$ cat config.mk
export PLATFORM = ihp-sg13g2
export DESIGN_NAME = fft_mag_peak
export DESIGN_NICKNAME = d
export VERILOG_FILES = /design/src/rtl/fft_pkg.sv /design/src/rtl/fft_mag_calc.sv /design/src/rtl/fft_mag_peak.sv
export SDC_FILE = /design/constraint.sdc
export NUM_CORES = 1
export LEC_CHECK = 0
export ABC_CLOCK_PERIOD_IN_PS = 5800
export BUFFER_PORTS_ARGS = -buffer_cell sg13g2_buf_2
export CORE_ASPECT_RATIO = 1.25
export CORE_MARGIN = 17
export CORE_UTILIZATION = 55
export CTS_BUF_LIST = sg13g2_buf_4 sg13g2_buf_8 sg13g2_buf_16
export DETAILED_ROUTE_END_ITERATION = 8
export PLACE_DENSITY = 0.84
export REMOVE_ABC_BUFFERS = 1
export SETUP_SLACK_MARGIN = 0.1
export SYNTH_ARGS = -nofsm -noshare
export SYNTH_HDL_FRONTEND = slang
export SYNTH_SLANG_ARGS = --single-unit
$ cat constraint.sdc
create_clock -name clk -period 5.8 [get_ports clk]
set_input_delay 0.29 -clock clk [delete_from_list [all_inputs] [get_ports clk]]
set_output_delay 0.29 -clock clk [all_outputs]
set_load 0.1 [all_outputs]
$ cat src/rtl/fft_pkg.sv
// rtl/fft_pkg.sv - shared widths, latency and FSM encoding for fft_mag_peak
// SQ_MAG_EN selects exact squared magnitude instead of alpha-max-beta-min.
package fft_pkg;

  localparam int DEF_DATA_W = 16;

`ifdef SQ_MAG_EN
  localparam int MAG_LAT = 4;
`else
  localparam int MAG_LAT = 3;
`endif

  function automatic int mag_width(input int dw);
`ifdef SQ_MAG_EN
    return 2 * dw + 1;
`else
    return dw + 1;
`endif
  endfunction

  localparam int MAG_W = mag_width(DEF_DATA_W);

  // RAM word packing: {re, im}
  function automatic int re_msb(input int dw);
    return 2 * dw - 1;
  endfunction

  function automatic int re_lsb(input int dw);
    return dw;
  endfunction

  function automatic int im_msb(input int dw);
    return dw - 1;
  endfunction

  localparam int IM_LSB = 0;

  typedef enum logic [1:0] {
    ST_IDLE  = 2'd0,
    ST_READ  = 2'd1,
    ST_DRAIN = 2'd2,
    ST_DONE  = 2'd3
  } state_t;

endpackage

$ cat src/rtl/fft_mag_calc.sv
// rtl/fft_mag_calc.sv - registered magnitude pipeline, latency MAG_LAT-1 from RAM data
// SQ_MAG_EN: re*re + im*im over three stages; otherwise saturating abs then alpha-max-beta-min.
module fft_mag_calc
  import fft_pkg::*;
#(
  parameter int DATA_W = DEF_DATA_W,
  localparam int MW = mag_width(DATA_W)
) (
  input  logic              clk,
  input  logic              rst,
  input  logic [DATA_W-1:0] i_re,
  input  logic [DATA_W-1:0] i_im,
  output logic [MW-1:0]     o_mag
);

`ifdef SQ_MAG_EN
  logic signed [2*DATA_W-1:0] r_re, r_im, r_sq_re, r_sq_im;

  always_ff @(posedge clk) begin
    if (rst) begin
      r_re    <= '0;
      r_im    <= '0;
      r_sq_re <= '0;
      r_sq_im <= '0;
      o_mag   <= '0;
    end else begin
      r_re    <= $signed({{DATA_W{i_re[DATA_W-1]}}, i_re});
      r_im    <= $signed({{DATA_W{i_im[DATA_W-1]}}, i_im});
      r_sq_re <= r_re * r_re;
      r_sq_im <= r_im * r_im;
      // Each square is non-negative; the extra bit holds the (-2^(N-1))^2 * 2 case.
      o_mag   <= {1'b0, r_sq_re} + {1'b0, r_sq_im};
    end
  end
`else
  localparam logic [DATA_W-1:0] MOST_NEG = {1'b1, {(DATA_W-1){1'b0}}};

  logic [DATA_W-1:0] w_abs_re, w_abs_im, r_abs_re, r_abs_im, w_max, w_min;

  // The most negative code has no positive twin, so clamp it to full scale.
  assign w_abs_re = (i_re == MOST_NEG) ? ~MOST_NEG : (i_re[DATA_W-1] ? -i_re : i_re);
  assign w_abs_im = (i_im == MOST_NEG) ? ~MOST_NEG : (i_im[DATA_W-1] ? -i_im : i_im);
  assign w_max    = (r_abs_re >= r_abs_im) ? r_abs_re : r_abs_im;
  assign w_min    = (r_abs_re >= r_abs_im) ? r_abs_im : r_abs_re;

  always_ff @(posedge clk) begin
    if (rst) begin
      r_abs_re <= '0;
      r_abs_im <= '0;
      o_mag    <= '0;
    end else begin
      r_abs_re <= w_abs_re;
      r_abs_im <= w_abs_im;
      o_mag    <= {1'b0, w_max} + {1'b0, w_min >> 2} + {1'b0, w_min >> 3};
    end
  end
`endif

endmodule

$ cat src/rtl/fft_mag_peak.sv
// rtl/fft_mag_peak.sv - scans the lower half of the FFT RAM, streams magnitudes, tracks the peak bin
// SQ_MAG_EN (in fft_pkg/fft_mag_calc) switches to squared magnitude with one extra pipeline stage.
module fft_mag_peak
  import fft_pkg::*;
#(
  parameter int N_POINTS = 1024,
  parameter int ADDR_W   = 10,
  parameter int DATA_W   = DEF_DATA_W,
  localparam int MW      = mag_width(DATA_W)
) (
  input  logic                clk,
  input  logic                rst,
  input  logic                start,
  output logic [ADDR_W-1:0]   ram_addr,
  input  logic [2*DATA_W-1:0] ram_dout,
  output logic                busy,
  output logic                mag_valid,
  output logic [ADDR_W-1:0]   mag_bin,
  output logic [MW-1:0]       mag_data,
  output logic                done,
  output logic [ADDR_W-1:0]   peak_bin,
  output logic [MW-1:0]       peak_mag
);

  localparam logic [ADDR_W-1:0] LAST_ADDR = ADDR_W'(N_POINTS / 2 - 1);

  state_t             r_state, w_next;
  logic [MAG_LAT-1:0] r_vld;
  logic [ADDR_W-1:0]  r_bin [MAG_LAT];
  logic               w_accept;

  assign w_accept = (r_state == ST_IDLE) && start;

  always_ff @(posedge clk) begin
    if (rst) r_state <= ST_IDLE;
    else     r_state <= w_next;
  end

  always_comb begin
    w_next = r_state;
    busy   = 1'b1;
    done   = 1'b0;
    case (r_state)
      ST_IDLE: begin
        busy = 1'b0;
        if (start) w_next = ST_READ;
      end
      ST_READ:  if (ram_addr == LAST_ADDR) w_next = ST_DRAIN;
      // Leave once the final bin is on the output and nothing follows it.
      ST_DRAIN: if (r_vld[MAG_LAT-1] && !r_vld[MAG_LAT-2]) w_next = ST_DONE;
      ST_DONE: begin
        done   = 1'b1;
        w_next = ST_IDLE;
      end
      default: w_next = ST_IDLE;
    endcase
  end

  always_ff @(posedge clk) begin
    if (rst) begin
      ram_addr <= '0;
    end else if (w_accept) begin
      ram_addr <= '0;
    end else if (r_state == ST_READ && ram_addr != LAST_ADDR) begin
      ram_addr <= ram_addr + 1'b1;
    end
  end

  // Valid/bin delay line matched to the RAM read plus magnitude pipeline.
  always_ff @(posedge clk) begin
    if (rst) begin
      r_vld <= '0;
      for (int i = 0; i < MAG_LAT; i++) r_bin[i] <= '0;
    end else begin
      r_vld    <= {r_vld[MAG_LAT-2:0], r_state == ST_READ};
      r_bin[0] <= ram_addr;
      for (int i = 1; i < MAG_LAT; i++) r_bin[i] <= r_bin[i-1];
    end
  end

  assign mag_valid = r_vld[MAG_LAT-1];
  assign mag_bin   = r_bin[MAG_LAT-1];

  fft_mag_calc #(
    .DATA_W (DATA_W)
  ) u_calc (
    .clk   (clk),
    .rst   (rst),
    .i_re  (ram_dout[re_msb(DATA_W):re_lsb(DATA_W)]),
    .i_im  (ram_dout[im_msb(DATA_W):IM_LSB]),
    .o_mag (mag_data)
  );

  // Strict compare keeps the earliest bin on ties.
  always_ff @(posedge clk) begin
    if (rst || w_accept) begin
      peak_bin <= '0;
      peak_mag <= '0;
    end else if (mag_valid && mag_data > peak_mag) begin
      peak_bin <= mag_bin;
      peak_mag <= mag_data;
    end
  end

endmodule

* Yosys cells after proc, flatten, opt, wreduce, memory -nomap -nowiden
Memory sizes are Yosys's and may differ from the RTL's.
Cells that the tools add are included.
** Word-level totals
- Bits in writable memories :: 30
- Memories kept :: 1
- Bits of input ports :: 35
- Logic and storage cells :: 62
- Register bits after elaboration :: 91
- Output and inout port bits :: 67
** Cells by class
- Bitwise logic cells :: 5
- Add/sub/neg operators :: 5
- Equal/unequal tests :: 10
- Magnitude comparators :: 2
- Multiplexer cells :: 18
- Reduce and logical (&&, ||, !) cells :: 11
** Memory list
- r_bin :: depth 3, width 10, rd ports 3, clocked after memory_dff 0, write ports 3, line fft_mag_peak.sv:29 : logic [ADDR_W-1:0] r_bin [MAG_LAT];
** Operators by type and width (number)
- 15-bit 2-to-1 mux :: 4
- 16-bit == test (second input constant) :: 2
- 16-bit 2-to-1 mux :: 2
- 16-bit negator :: 2
- 10-bit 2-to-1 mux :: 3
- 16-bit by 14-bit adder with 17-bit output :: 1
- 17-bit by 13-bit adder with 17-bit output :: 1
- 17-bit greater-than comparator :: 1
- 16-bit >= comparator :: 1
- 10-bit by 1-bit adder with 10-bit output (second input constant) :: 1
- 10-bit by 9-bit == test with 1-bit output (second input constant) :: 1
- 10-bit by 9-bit inequality test with 1-bit output (second input constant) :: 1
- 2-bit one-hot mux with 4 select lines :: 1
- 2-bit 2-to-1 mux :: 3
- 2-bit inequality test (second input constant) :: 3
- 3-bit OR reduction :: 2
- 1-bit 2-to-1 mux :: 5
- 2-bit == test (second input constant) :: 2
- 1-bit logical AND :: 4
- 1-bit OR :: 3
- 3-bit AND reduction :: 1
- 2-bit by 1-bit == test with 1-bit output (second input constant) :: 1
- 2-bit zero test :: 1
- 1-bit inverter :: 2
- other kinds (3) :: 3

* Depth between registers and ports, before layout
Gate-level depths: netlist of run 1.
- Word-level depth :: 4
- Gate-level depth with buffers :: 16
- Gate-level depth less buffers :: 13

* Cells and area by module
A second synthesis of run 1 with hierarchy kept.
** Second synthesis, totals
- Cells, all modules :: 945
- Area total of the unflattened synthesis :: 14583.8 um^2
** Modules (own cells, without submodules)
- fft_mag_calc :: area each 8331.5 um^2, times used 1, cells an instance 615, seq. area each 2400.5 um^2
- fft_mag_peak :: area each 6252.3 um^2, times used 1, cells an instance 330, seq. area each 3527.2 um^2

* Worst setup path before layout of run 1
OpenSTA, ideal clock, no wires.
- Path kind :: register -> register
- Start :: reg u_calc.r_abs_im[12]
- End :: reg u_calc.o_mag[15]
- Path buffers :: 3
- Arrival :: 2.126 ns
- Period minus slack after synthesis :: 2.248 ns
- Library setup time :: 0.122 ns
- Required time :: 5.678 ns
- Path slack :: 3.552 ns
- Stages on the path, launching flop included :: 17
- Cells stage by stage :: dfrbpq_1 > buf_8 > inv_4 > a21o_1 > a221oi_1 > o21ai_1 > o21ai_1 > buf_8 > buf_16 > mux2_2 > a221oi_1 > o21ai_1 > a21oi_2 > a21oi_2 > nor4_2 > mux2_1 > nor2_1
** Between the ends
- Cells in the longest elaborated chain, start to end :: 4
- Elaborated cells between the ends (all ways) :: 5
- Classes of those cells :: 2 x add/sub; 1 x order compare; 2 x mux
** RTL lines
- start, declared :: line fft_mag_calc.sv:38 : logic [DATA_W-1:0] w_abs_re, w_abs_im, r_abs_re, r_abs_im, w_max, w_min;
- start signal, assigned :: line fft_mag_calc.sv:53 : r_abs_im <= w_abs_im;
- 16-bit >= comparator :: line fft_mag_calc.sv:43, fft_mag_calc.sv:44
- 16-bit 2-to-1 mux (on tied branches) :: line fft_mag_calc.sv:43, fft_mag_calc.sv:44
- 16-bit by 14-bit adder with 17-bit output :: line fft_mag_calc.sv:54 : o_mag <= {1'b0, w_max} + {1'b0, w_min >> 2} + {1'b0, w_min >> 3};
- 17-bit by 13-bit adder with 17-bit output (*) :: line fft_mag_calc.sv:54
- end signal, assigned :: line fft_mag_calc.sv:54
- end, declared :: line fft_mag_calc.sv:13 : output logic [MW-1:0] o_mag
Every way passes the cells marked *; elsewhere a longest branch is shown, timed or not.
A chain may end at the register's enable or synchronous reset.

* Worst setup path after layout of run 1
- Start :: reg u_calc.r_abs_re[13]
- End :: reg u_calc.o_mag[15]
** Between the ends
- Cells in the longest elaborated chain, start to end :: 4
- Elaborated cells between the ends (all ways) :: 5
- Classes of those cells :: 2 x add/sub; 1 x order compare; 2 x mux
** RTL lines
- start, declared :: line fft_mag_calc.sv:38
- start signal, assigned :: line fft_mag_calc.sv:52 : r_abs_re <= w_abs_re;
- 16-bit >= comparator :: line fft_mag_calc.sv:43, fft_mag_calc.sv:44
- 16-bit 2-to-1 mux (on tied branches) :: line fft_mag_calc.sv:43, fft_mag_calc.sv:44
- 16-bit by 14-bit adder with 17-bit output :: line fft_mag_calc.sv:54
- 17-bit by 13-bit adder with 17-bit output (*) :: line fft_mag_calc.sv:54
Marked as above.

==> results of run 1 <==
-- worst register-to-register path, stage delays in order, from the launching register on --
cell and delay [ns]:
dfrbpq_1 0.21, buf_1 0.13, a21o_1 0.13, a221oi_1 0.28, o21ai_1 0.14, o21ai_1 0.29, buf_1 0.23, buf_1 0.20
mux2_1 0.15, a21o_1 0.16, o21ai_1 0.12, a21oi_2 0.13, a21oi_2 0.10, nor4_2 0.20, mux2_1 0.21, nor2_1 0.06
-- registers in the layout, indices dropped and copies added, names as in the netlist --
name             flops
r_vld                3
peak_bin            10
r_bin               30
peak_mag            17
u_calc.r_abs_re     16
r_state              2
ram_addr            10
u_calc.r_abs_im     16
u_calc.o_mag        17
-- layout make-up --
type / instances / area (um^2) / area share (%)
Multi-Input combinational cell: 704 / 7210 / 42.1
Tie cell: 123 / 893 / 5.21
Timing Repair Buffer: 159 / 1340 / 7.80
Clock buffer: 49 / 1500 / 8.78
Sequential cell: 121 / 5930 / 34.6
Inverter: 38 / 221 / 1.29
Clock inverter: 7 / 38.1 / 0.222
-- worst max-delay path by stage --
stage                                    from               end  slack (ns)  depth (start not counted)
final                     u_calc.r_abs_re[13]  u_calc.o_mag[15]        2.94                         15
after CTS                 u_calc.r_abs_re[13]  u_calc.o_mag[14]        2.96                         15
after global placement    u_calc.r_abs_re[11]  u_calc.o_mag[15]        3.09                         15
after floorplan           u_calc.r_abs_im[12]  u_calc.o_mag[15]        2.49                         13
after global routing      u_calc.r_abs_re[13]  u_calc.o_mag[15]        2.71                         15
after detailed placement  u_calc.r_abs_re[13]  u_calc.o_mag[14]        2.96                         15
-- power groups by stage --
stage	combinational (mW)	clock (mW)	sequential [mW]
floorplan	0.341	0	1.38
global placement	0.575	0	1.25
detailed placement	0.585	0	1.26
CTS	0.588	1.15	1.25
global route	0.643	1.19	1.26
finish	0.589	1.14	1.25
-- synth_stat cells, types with 3 or more instances --
| cell | count | area [um^2] |
|---|---|---|
| dfrbpq_1 | 121 | 5930 |
| nand4_1 | 7 | 76.2 |
| xor2_1 | 38 | 552 |
| nand2b_1 | 61 | 553 |
| o21ai_1 | 62 | 562 |
| buf_16 | 3 | 136 |
| buf_1 | 50 | 363 |
| mux2_1 | 25 | 454 |
| a221oi_1 | 11 | 160 |
| or4_1 | 4 | 58.1 |
| nand3b_1 | 9 | 114 |
| buf_2 | 9 | 81.6 |
| nor3_1 | 17 | 154 |
| nand3_1 | 17 | 154 |
| or2_1 | 12 | 109 |
| buf_8 | 5 | 118 |
| xnor2_1 | 73 | 1060 |
| and3_1 | 4 | 50.8 |
| a22oi_1 | 14 | 152 |
| a21oi_2 | 3 | 43.5 |
| a21o_1 | 11 | 140 |
| nor2b_1 | 72 | 653 |
| buf_4 | 10 | 145 |
| nand2_1 | 80 | 581 |
| nor2_1 | 69 | 501 |
| inv_1 | 34 | 185 |
| a21oi_1 | 94 | 853 |
| nor4_1 | 4 | 43.5 |
| and2_1 | 13 | 118 |
-- cells in the final DEF, fill, tap and decap left out, types with 16 or more instances in the layout --
master and n:
buf_2 101, a21oi_1 94, buf_1 58, inv_1 41, nor3_1 17, tiehi 121, nand2b_1 61, dfrbpq_1 121
nor2b_1 72, nor2_1 69, mux2_1 25, xnor2_1 73, buf_8 33, nand2_1 80, o21ai_1 62, nand3_1 17
xor2_1 38, buf_16 16
-- kinds of logic after synthesis --
logic type	after synthesis
multiplexers	27
XOR/XNOR	111
AND/OR/NAND/NOR	371
AO/OA/AOI/OAI	195
buffers and inverters	115
other	2
flip-flops	121
-- metal layers --
metal   global-route usage [%]  routed length [um]  vias to the layer above
Metal1                       -                   -                     3577
Metal4                   0.223                 648                        2
Metal5                       0                  24                        -
Metal3                    12.5                9800                      127
Metal2                    22.9               13300                     2843
==> out/metrics.cfg, run 1 <==
[final_layout]
utilization_pct = 67.2
antenna-diode-count = 0
n_fill_cell = 1346
design_area_mm2 = 0.0171
fin_cells = 1201
final_layout_size_suffix_gt1_share_pct = 13.4
syn_to_final_growth_pct = 20.5
fin_nets = 1231

[setup_path]
r2r_setup_slack_ns = 2.94
cp.required_ns = 6.03
crit_fanout = 8
path_delay_family = compound AO/OA/AOI/OAI gates
cp.buffers_inverters = 3
cp_cell_sequence = buf_1, a21o_1, a221oi_1, o21ai_1, o21ai_1, buf_1, buf_1, mux2_1, a21o_1, o21ai_1, a21oi_2, a21oi_2, nor4_2, mux2_1, nor2_1
cp-end-kind = flip-flop
path_class = flip-flop to flip-flop
r2r-end = u_calc.o_mag[15]
ff2ff_path_depth = 15
cpPeakStageDelay_ns = 0.29
cpMaxStageDelayCell = o21ai_1
critPathArrivalTime_ns = 3.09
cp-start-kind = flip-flop
rr_startpoint = u_calc.r_abs_re[13]

[global_route]
antenna_found_initial = 0
grt_overflow_total = 0
grt_max_degree = 17
grt_pass1_wl_um = 39400
grt_pass1_vias = 6612
grt_usage_pct = 8.62

[yosys]
avgSynthCellArea_um2 = 15.1
synth.distinct_cells = 36
muxShareOfSynthArea_pct = 3.47
postSynthCellCount = 942
synthFlopType = dfrbpq_1
synth_comb_area_leader = simple AND/OR/NAND/NOR gates
ys_ff_latch = 121
ys_seq_area_share_pct = 41.7
synth_xor_area_share_pct = 11.3
synth-simple-area-share_pct = 22.5
ys_warn_count = 2
netlist_area_mm2 = 0.0142
synth_compound_area_share_pct = 13.4

[timing]
fmax_mhz = 350
maxSlewHeadroom_pct = 87.6
grt_setup_unrepaired = false
fin_ws_ns = 2.94
drv_fanout = 1
tightestPinTransition_ns = 0.311
hold_viol_final = 0
drv_slew = 0
setup_viol = 0
finalCritPeriodShare_pct = 49.3
fin_hold_ws_ns = 0.120
fin_crit_ns = 2.86
skew_ns = 0.0137
totalNegativeSetupSlack_ns = 0

[die]
start_util_pct = 55.8
core_area_mm2 = 0.0255
dieHeight_um = 214
boundaryPins = 102
dieArea_mm2 = 0.0380
die_x_um = 178
taps = 0
rows = 47

[clock_tree]
post-cts-setup-buffers = 0
numCtsBuffers = 49
clkTransAtPathRegs_ns = 0.02
clkSinkCount = 121
clkLatencyLatePin_ns = 0.37
cts_root_buf = buf_8
cts-htree-levels = 5
cts.path.max_buffers = 3
cts_tree = done
cts_hold_buffers = 0
cts_resized = 0

[placed_design]
placed_area_mm2 = 0.0156
place_inst = 1145
pre_cts_slack_ns = 2.96
placement.io_buffers = 101
gp_congestion = 0.522
dp_hpwl_um = 18400

[power_and_ir_drop]
ir_drop_v = 0.00299
p_total_mw = 2.97
p_clk_share_pct = 38.2
pwr-share-comb_pct = 19.8
switching_share_pct = 24.5
pwr-share-seq_pct = 42.0
power_leakage_nw = 611
pwr_density_cell_mw_per_mm2 = 174
switchingPower_uw = 729
intPower_mw = 2.24

[hold_path]
whs_endpoint = r_bin[0][23]
hold_class = primary input to flip-flop
min-delay-start = rst
whs_path_depth = 2

[route]
drt-pass1-iter-count = 4
ant_nets = 0
drc = 0
num_vias = 6549
vias_per_cell = 5.45
first_iter_violations = 411
routed_wl_um = 23800
wl_per_cell_um = 19.8

[status]
outcome = complete, but fails checks
violations = max-fanout violations

[flow_run]
drv_cap = 0

Power figures use the tool's default switching activity.
==> run 2: changes to the inputs <==
- ABC_CLOCK_PERIOD_IN_PS: 5800 -> 2800
- clock period: 5.8 -> 2.8 ns (I/O delays scaled with it)
==> out/metrics.cfg, run 2 (synthesis gave the netlist of run 1 again) <==
[global_route]
grt_usage_pct = 8.70  ; +0.078 points
grt_pass1_vias = 6727  ; +1.7%
grt_pass1_wl_um = 39500  ; +0.46%
grt_max_degree = 17  ; unchanged
antenna_found_initial = 0  ; unchanged
grt_overflow_total = 0  ; unchanged

[timing]
drv_slew = 0  ; unchanged
fin_crit_ns = 2.48  ; -0.377 ns
setup_viol = 0  ; unchanged
finalCritPeriodShare_pct = 88.7  ; +39 points
skew_ns = 0.0146  ; +0.000847 ns
drv_fanout = 1  ; unchanged
fmax_mhz = 403  ; +15%
grt_setup_unrepaired = false
hold_viol_final = 0  ; unchanged
maxSlewHeadroom_pct = 86.9  ; -0.68 points
tightestPinTransition_ns = 0.328  ; +0.0171 ns
fin_hold_ws_ns = 0.0194  ; -0.101 ns

[final_layout]
fin_nets = 1248  ; +1.4%
final_layout_size_suffix_gt1_share_pct = 13.4  ; -0.023 points
design_area_mm2 = 0.0173  ; +1.2%
largest_reg_flops = 30  ; unchanged
antenna-diode-count = 0  ; unchanged
n_fill_cell = 1229  ; -8.7%
final_cell_mix = 121 x dfrbpq_1, 121 x tiehi, 103 x buf_2, 94 x a21oi_1, 80 x nand2_1
syn_to_final_growth_pct = 21.9
regMostFlops = r_bin
largestRegisters = r_bin (30), peak_mag (17), u_calc.o_mag (17)

[route]
wl_metal4_um = 735  ; +13%
drt-metal2-wl_um = 13500  ; +1.2%
vias_per_cell = 5.38  ; -1.3%
wl_metal3_um = 9890  ; +0.94%
drt-pass1-iter-count = 6  ; +2
routed_wl_um = 24100  ; +1.3%
drc = 0  ; unchanged
ant_nets = 0  ; unchanged
num_vias = 6556  ; +0.11%
first_iter_violations = 290  ; -29%
wl_per_cell_um = 19.8  ; -0.11%

[clock_tree]
clkSinkCount = 121  ; unchanged
cts_tree = done
clkTransAtPathRegs_ns = 0.03  ; about the same
cts-htree-levels = 5  ; unchanged
numCtsBuffers = 49  ; unchanged
cts_root_buf = buf_8
clkLatencyLatePin_ns = 0.36  ; about the same
cts.path.max_buffers = 3  ; unchanged

[power_and_ir_drop]
ir_drop_v = 0.0136  ; +360%
pwr-share-seq_pct = 41.8  ; -0.2 points
switching_share_pct = 24.7  ; +0.18 points
switchingPower_mw = 1.53  ; +110%
pwr_density_cell_mw_per_mm2 = 357  ; +110%
intPower_mw = 4.66  ; +110%
pwr-share-comb_pct = 20.0  ; +0.2 points
power_leakage_nw = 624  ; +2.3%
p_clk_share_pct = 38.2  ; about the same

[status]
violations = max-fanout violations
outcome = complete, but fails checks

[setup_path]
r2r_setup_slack_ns = 0.32  ; -2.62 ns
cp-start-kind = flip-flop
cp.required_ns = 3.04  ; -2.99 ns
critPathArrivalTime_ns = 2.73  ; -0.36 ns
crit_fanout = 6  ; -2
cpMaxStageDelayCell = dfrbpq_1
cp-endpoint = u_calc.o_mag[15]
path_depth = 16  ; +1
r2r-end = u_calc.o_mag[15]
rr_startpoint = u_calc.r_abs_re[2]
startpoint = u_calc.r_abs_re[2]
cpPeakStageDelay_ns = 0.24  ; -0.05 ns
path_class = flip-flop to flip-flop
ff2ff_path_depth = 16  ; +1
cp-end-kind = flip-flop
crit_top_cell = o21ai_1
cp.buffers_inverters = 4  ; +1
cp_cell_sequence = buf_1, inv_1, o21ai_1, a22oi_1, a221oi_1, o21ai_1, buf_1, buf_2, mux2_1, a21o_1, o21ai_1, a21oi_2, a21oi_2, nor4_2, mux2_1, nor2_1
path_delay_family = compound AO/OA/AOI/OAI gates

[placed_design]
placed_area_mm2 = 0.0156  ; +0.26%
placement.io_buffers = 101  ; unchanged
gp_congestion = 0.529  ; +1.3%
dp_hpwl_um = 18100  ; -1.4%

[die]
die_x_um = 178  ; unchanged
dieArea_mm2 = 0.0380  ; unchanged
core_area_mm2 = 0.0255  ; unchanged
rows = 47  ; unchanged
taps = 0  ; unchanged
dieHeight_um = 214  ; unchanged
start_util_pct = 55.8  ; unchanged
boundaryPins = 102  ; unchanged

[hold_path]
hold_class = primary input to flip-flop
min-delay-start = ram_dout[7]

[flow_run]
drv_cap = 0  ; unchanged

[run 2: worst min path at each step]
stage | end | slack (ns) | depth (start not counted)
2_1_floorplan | u_calc.o_mag[0] | 0.19 | 1
3_3_place_gp | r_bin[0][12] | 0.25 | 1
3_5_place_dp | r_bin[0][27] | 0.25 | 1
4_1_cts | u_calc.r_abs_re[3] | 0.0004 | 3
5_1_grt | ram_addr[9] | 0.007 | 4
6_report | u_calc.r_abs_im[7] | 0.02 | 3
[run 2: cell type report]
type	count	area [um^2]	area share (%)
Multi-Input combinational cell	704	7210	41.6
Sequential cell	121	5930	34.2
Timing Repair Buffer	176	1540	8.87
Clock buffer	49	1500	8.68
Tie cell	123	893	5.15
Inverter	38	221	1.28
Clock inverter	7	38.1	0.220
[run 2: what timing repair did]
item                       CTS  global route
hold buffers                 8             0
setup endpoints to repair    0             5
setup buffers                0             4
hold endpoints to repair    11             0
resized for setup            0             0
[run 2: worst reg2reg max path, stage delays in order, from the launching register on]
cell,delay [ns]
dfrbpq_1,0.24
buf_1,0.17
inv_1,0.06
o21ai_1,0.11
a22oi_1,0.10
a221oi_1,0.20
o21ai_1,0.16
buf_1,0.13
buf_2,0.11
mux2_1,0.16
a21o_1,0.17
o21ai_1,0.11
a21oi_2,0.13
a21oi_2,0.10
nor4_2,0.20
mux2_1,0.20
nor2_1,0.05
[run 2: metrics by stage]
stage | setup TNS [ns] | std cells | power [mW] | utilization [%] | setup WS, ns
floorplan | -4.54 | 986 | 3.56 | - | -0.505
global placement | 0 | 1150 | 3.79 | 61.3 | 0.199
detailed placement | 0 | 1150 | 3.82 | 61.3 | 0.155
CTS | 0 | 1214 | 6.21 | 67.9 | 0.170
global route | 0 | 1218 | 6.44 | 68.0 | 0.102
finish | 0 | 1218 | 6.19 | 68.0 | 0.316
[run 2: power by group through the flow]
| stage | sequential [mW] | clock (mW) | combinational, mW |
|---|---|---|---|
| global route | 2.60 | 2.49 | 1.35 |
| floorplan | 2.86 | 0 | 0.706 |
| CTS | 2.58 | 2.39 | 1.23 |
| global placement | 2.60 | 0 | 1.20 |
| finish | 2.58 | 2.36 | 1.24 |
| detailed placement | 2.60 | 0 | 1.22 |
[run 2: per-layer routing]
| layer | GRT usage, % | share of wire (%) |
|---|---|---|
| Metal2 | 22.5 | 56 |
| Metal3 | 12.9 | 41 |
| Metal4 | 0.400 | 3.1 |
| Metal5 | 0 | 0 |
==> run 3: changes to the inputs <==
- ABC_AREA: unset -> 1
- PLACE_DENSITY: 0.84 -> 0.85
==> out/metrics.cfg, run 3 <==
[status]
outcome = complete, but fails checks
violations = max-fanout violations, negative setup slack

[timing]
grt_setup_unrepaired = true
setup_viol = 13  ; +13
fin_crit_ns = 3.26  ; +0.777 ns
drv_slew = 0  ; unchanged
tightestPinTransition_ns = 0.410  ; +0.0820 ns
hold_viol_final = 0  ; unchanged
fmax_mhz = 307  ; -24%
drv_fanout = 1  ; unchanged
fin_ws_ns = -0.461  ; -0.777 ns
skew_ns = 0.00639  ; -0.00820 ns
maxSlewHeadroom_pct = 83.6  ; -3.3 points
finalCritPeriodShare_pct = 116  ; +28 points

[final_layout]
largestRegisters = r_bin (30), peak_mag (17), u_calc.o_mag (17)
design_area_mm2 = 0.0171  ; -1.6%
multi_input_comb_area_mm2 = 0.00543  ; -25%
utilization_pct = 78.6  ; +11 points
final_common_cell = buf_1
final_cell_mix = 152 x buf_1, 125 x buf_2, 121 x tiehi, 114 x inv_1, 113 x dfrbpq_1
syn_to_final_growth_pct = 38.3
final_layout_size_suffix_gt1_share_pct = 19.9  ; +6.5 points
regMostFlops = r_bin
largest_reg_flops = 30  ; unchanged
n_fill_cell = 852  ; -31%
antenna-diode-count = 0  ; unchanged
fin_nets = 1319  ; +5.7%
ff_latch_area_mm2 = 0.00594  ; +0.24%

[global_route]
grt_overflow_total = 0  ; unchanged
grt_pass1_wl_um = 39400  ; -0.35%
use_metal2_pct = 27.7  ; +5.2 points
use_metal3_pct = 13.0  ; +0.059 points
antenna_found_initial = 0  ; unchanged
globalRoute.busiestLayer = Metal2
grt_usage_pct = 9.97  ; +1.3 points
grt_pass1_vias = 6579  ; -2.2%
grt_max_degree = 17  ; unchanged
grt_use_metal4_pct = 1.38  ; +0.98 points

[die]
start_util_pct = 56.9  ; +1.1 points
dieHeight_um = 201  ; -5.8%
boundaryPins = 102  ; unchanged
taps = 0  ; unchanged
core_area_mm2 = 0.0217  ; -15%
rows = 43  ; -8.5%
die_x_um = 168  ; -5.6%
dieArea_mm2 = 0.0338  ; -11%

[hold_path]
hold_class = primary input to flip-flop

[yosys]
avgSynthCellArea_um2 = 14.4  ; -4.5%
ys_warn_count = 2  ; unchanged
ys_seq_area_share_pct = 48.1  ; +6.4 points
synthFlopType = dfrbpq_1
synth.distinct_cells = 31  ; -14%
postSynthCellCount = 856  ; -9.1%
ys_ff_latch = 121  ; unchanged
synthTopCellsByCount = 121 x dfrbpq_1, 108 x inv_1, 100 x nand2_1
synthTopCellsByArea = dfrbpq_1 48%, o21ai_1 6.8%, a21oi_1 6.3%, nand2_1 5.9%, inv_1 4.8%
yosysMostFrequentCell = dfrbpq_1
netlist_area_mm2 = 0.0123  ; -13%
synth.top_cell.area_share_pct = 48.1  ; +6.4 points
synth_top_area_cell = dfrbpq_1

[placed_design]
dp_hpwl_um = 15900  ; -12%
gp_congestion = 0.542  ; +2.4%
placed_area_mm2 = 0.0140  ; -10%
placement.io_buffers = 101  ; unchanged

[route]
drt-pass1-iter-count = 5  ; -1
first_iter_violations = 535  ; +84%
num_vias = 7001  ; +6.8%
drc = 0  ; unchanged
routed_wl_um = 25800  ; +7.1%
wl_per_cell_um = 20.0  ; +1.2%
vias_per_cell = 5.43  ; +0.91%
ant_nets = 0  ; unchanged

[clock_tree]
cts-htree-levels = 5  ; unchanged
clkLatencyLatePin_ns = 0.36  ; about the same
cts.path.max_buffers = 3  ; unchanged
cts_root_buf = buf_8
numCtsBuffers = 49  ; unchanged
clkSinkCount = 121  ; unchanged
cts_tree = done
clkTransAtPathRegs_ns = 0.02  ; about the same

[power_and_ir_drop]
pwr_density_cell_mw_per_mm2 = 402  ; +13%
p_clk_share_pct = 34.2  ; -4.0 points
intPower_mw = 4.94  ; +6.0%
pwr-share-seq_pct = 38.3  ; -3.5 points
switchingPower_mw = 1.92  ; +25%
ir_drop_v = 0.0164  ; +20%
power_leakage_nw = 432  ; -31%
pwr-share-comb_pct = 27.5  ; +7.5 points
switching_share_pct = 27.9  ; +3.2 points

[setup_path]
cpMaxStageDelayCell = dfrbpq_2
crit_top_cell = buf_1
crit_fanout = 7  ; +1
cpPeakStageDelay_ns = 0.19  ; -0.05 ns
cp-start-kind = flip-flop
cp-end-kind = flip-flop
critPathArrivalTime_ns = 3.49  ; +0.76 ns
cp.required_ns = 3.03  ; about the same
path_class = flip-flop to flip-flop

[flow_run]
drv_cap = 0  ; unchanged

==> run 3: cell count changes in the layout (fill, tap and decap cells not counted), moves of 12 or more <==
| cell | delta |
|---|---|
| xnor2_1 | -41 |
| nand2_2 | +42 |
| xor2_1 | -16 |
| buf_2 | +22 |
| buf_1 | +87 |
| nor2b_1 | -30 |
| or2_1 | -12 |
| o21ai_1 | +30 |
| nand2b_1 | -37 |
| mux2_1 | -25 |
| inv_1 | +73 |
==> run 3: worst paths after layout <==
| check | from | end | slack, ns | cells after the start |
|---|---|---|---|---|
| hold / removal | ram_dout[0] | u_calc.r_abs_im[0] | 0.02 | 3 |
| hold reg to reg | r_bin[0][18] | r_bin[0][28] | 0.26 | 1 |
| setup reg to reg | u_calc.r_abs_im[3] | u_calc.o_mag[0] | -0.46 | 43 |
| setup / recovery | u_calc.r_abs_im[3] | u_calc.o_mag[0] | -0.46 | 43 |
==> run 3: worst max-delay path, delay by kind of cell, from the launching register on <==
kind	cells	cell delay, ns
AND/OR/NAND/NOR	14	0.85
buffers and inverters	26	1.74
AO/OA/AOI/OAI	3	0.33
flip-flops	1	0.19
==> run 3: power by group through the flow <==
stage	combinational [mW]	sequential (mW)	clock, mW
final	1.89	2.62	2.34
after floorplan	0.791	2.95	0
after global routing	2.03	2.64	2.46
after CTS	1.66	2.62	2.37
after detailed placement	1.39	2.64	0
after global placement	1.36	2.63	0
==> run 3: what timing repair did <==
item,4_1_cts,5_1_grt
gates resized for setup,19,52
setup endpoints to repair,5,14
pin swaps,18,21
hold endpoints to repair,7,0
setup buffers,129,16
hold buffers,7,0
==> run 3: through the flow <==
| stage | TNS (ns) | setup slack, ns | instances | hold slack, ns | total power [mW] |
|---|---|---|---|---|---|
| 5_1_grt | -6.78 | -0.618 | 1289 | 0.00803 | 7.13 |
| 3_5_place_dp | -0.0595 | -0.0351 | 1081 | 0.249 | 4.03 |
| 6_report | -4.13 | -0.461 | 1289 | 0.0161 | 6.86 |
| 3_3_place_gp | 0 | 0.0684 | 1081 | 0.248 | 3.99 |
| 2_1_floorplan | -6.12 | -0.235 | 938 | 0.193 | 3.74 |
| 4_1_cts | -0.0000495 | -0.0000495 | 1273 | 0.000926 | 6.65 |
==> run 3: cell families (layout without fill, tap and decap cells) <==
| family | Yosys count | after routing | share of synthesized area, % |
|---|---|---|---|
| buf+inv | 153 | 465 | 8.41 |
| flops | 121 | 121 | 48.1 |
| simple gates | 335 | 335 | 22.8 |
| xor+xnor | 54 | 54 | 6.35 |
| other cells | 2 | 123 | 0.118 |
| compound gates | 191 | 191 | 14.2 |
==> run 3: area by class of cell <==
class                   count  share of cell area (%)
clock buffers              49                    8.82
clock inverters             7                   0.223
inverters                 114                    3.78
multi-input cells         580                    31.9
flip-flops and latches    121                    34.8
tie cells                 123                    5.23
repair buffers            295                    15.3
==> run 3: metal layers <==
layer	part of all wire [%]	up-vias	wire, um
Metal4	10	2	2660
Metal5	0.10	-	27
Metal1	-	3569	-
Metal2	53	3075	13700
Metal3	37	355	9430
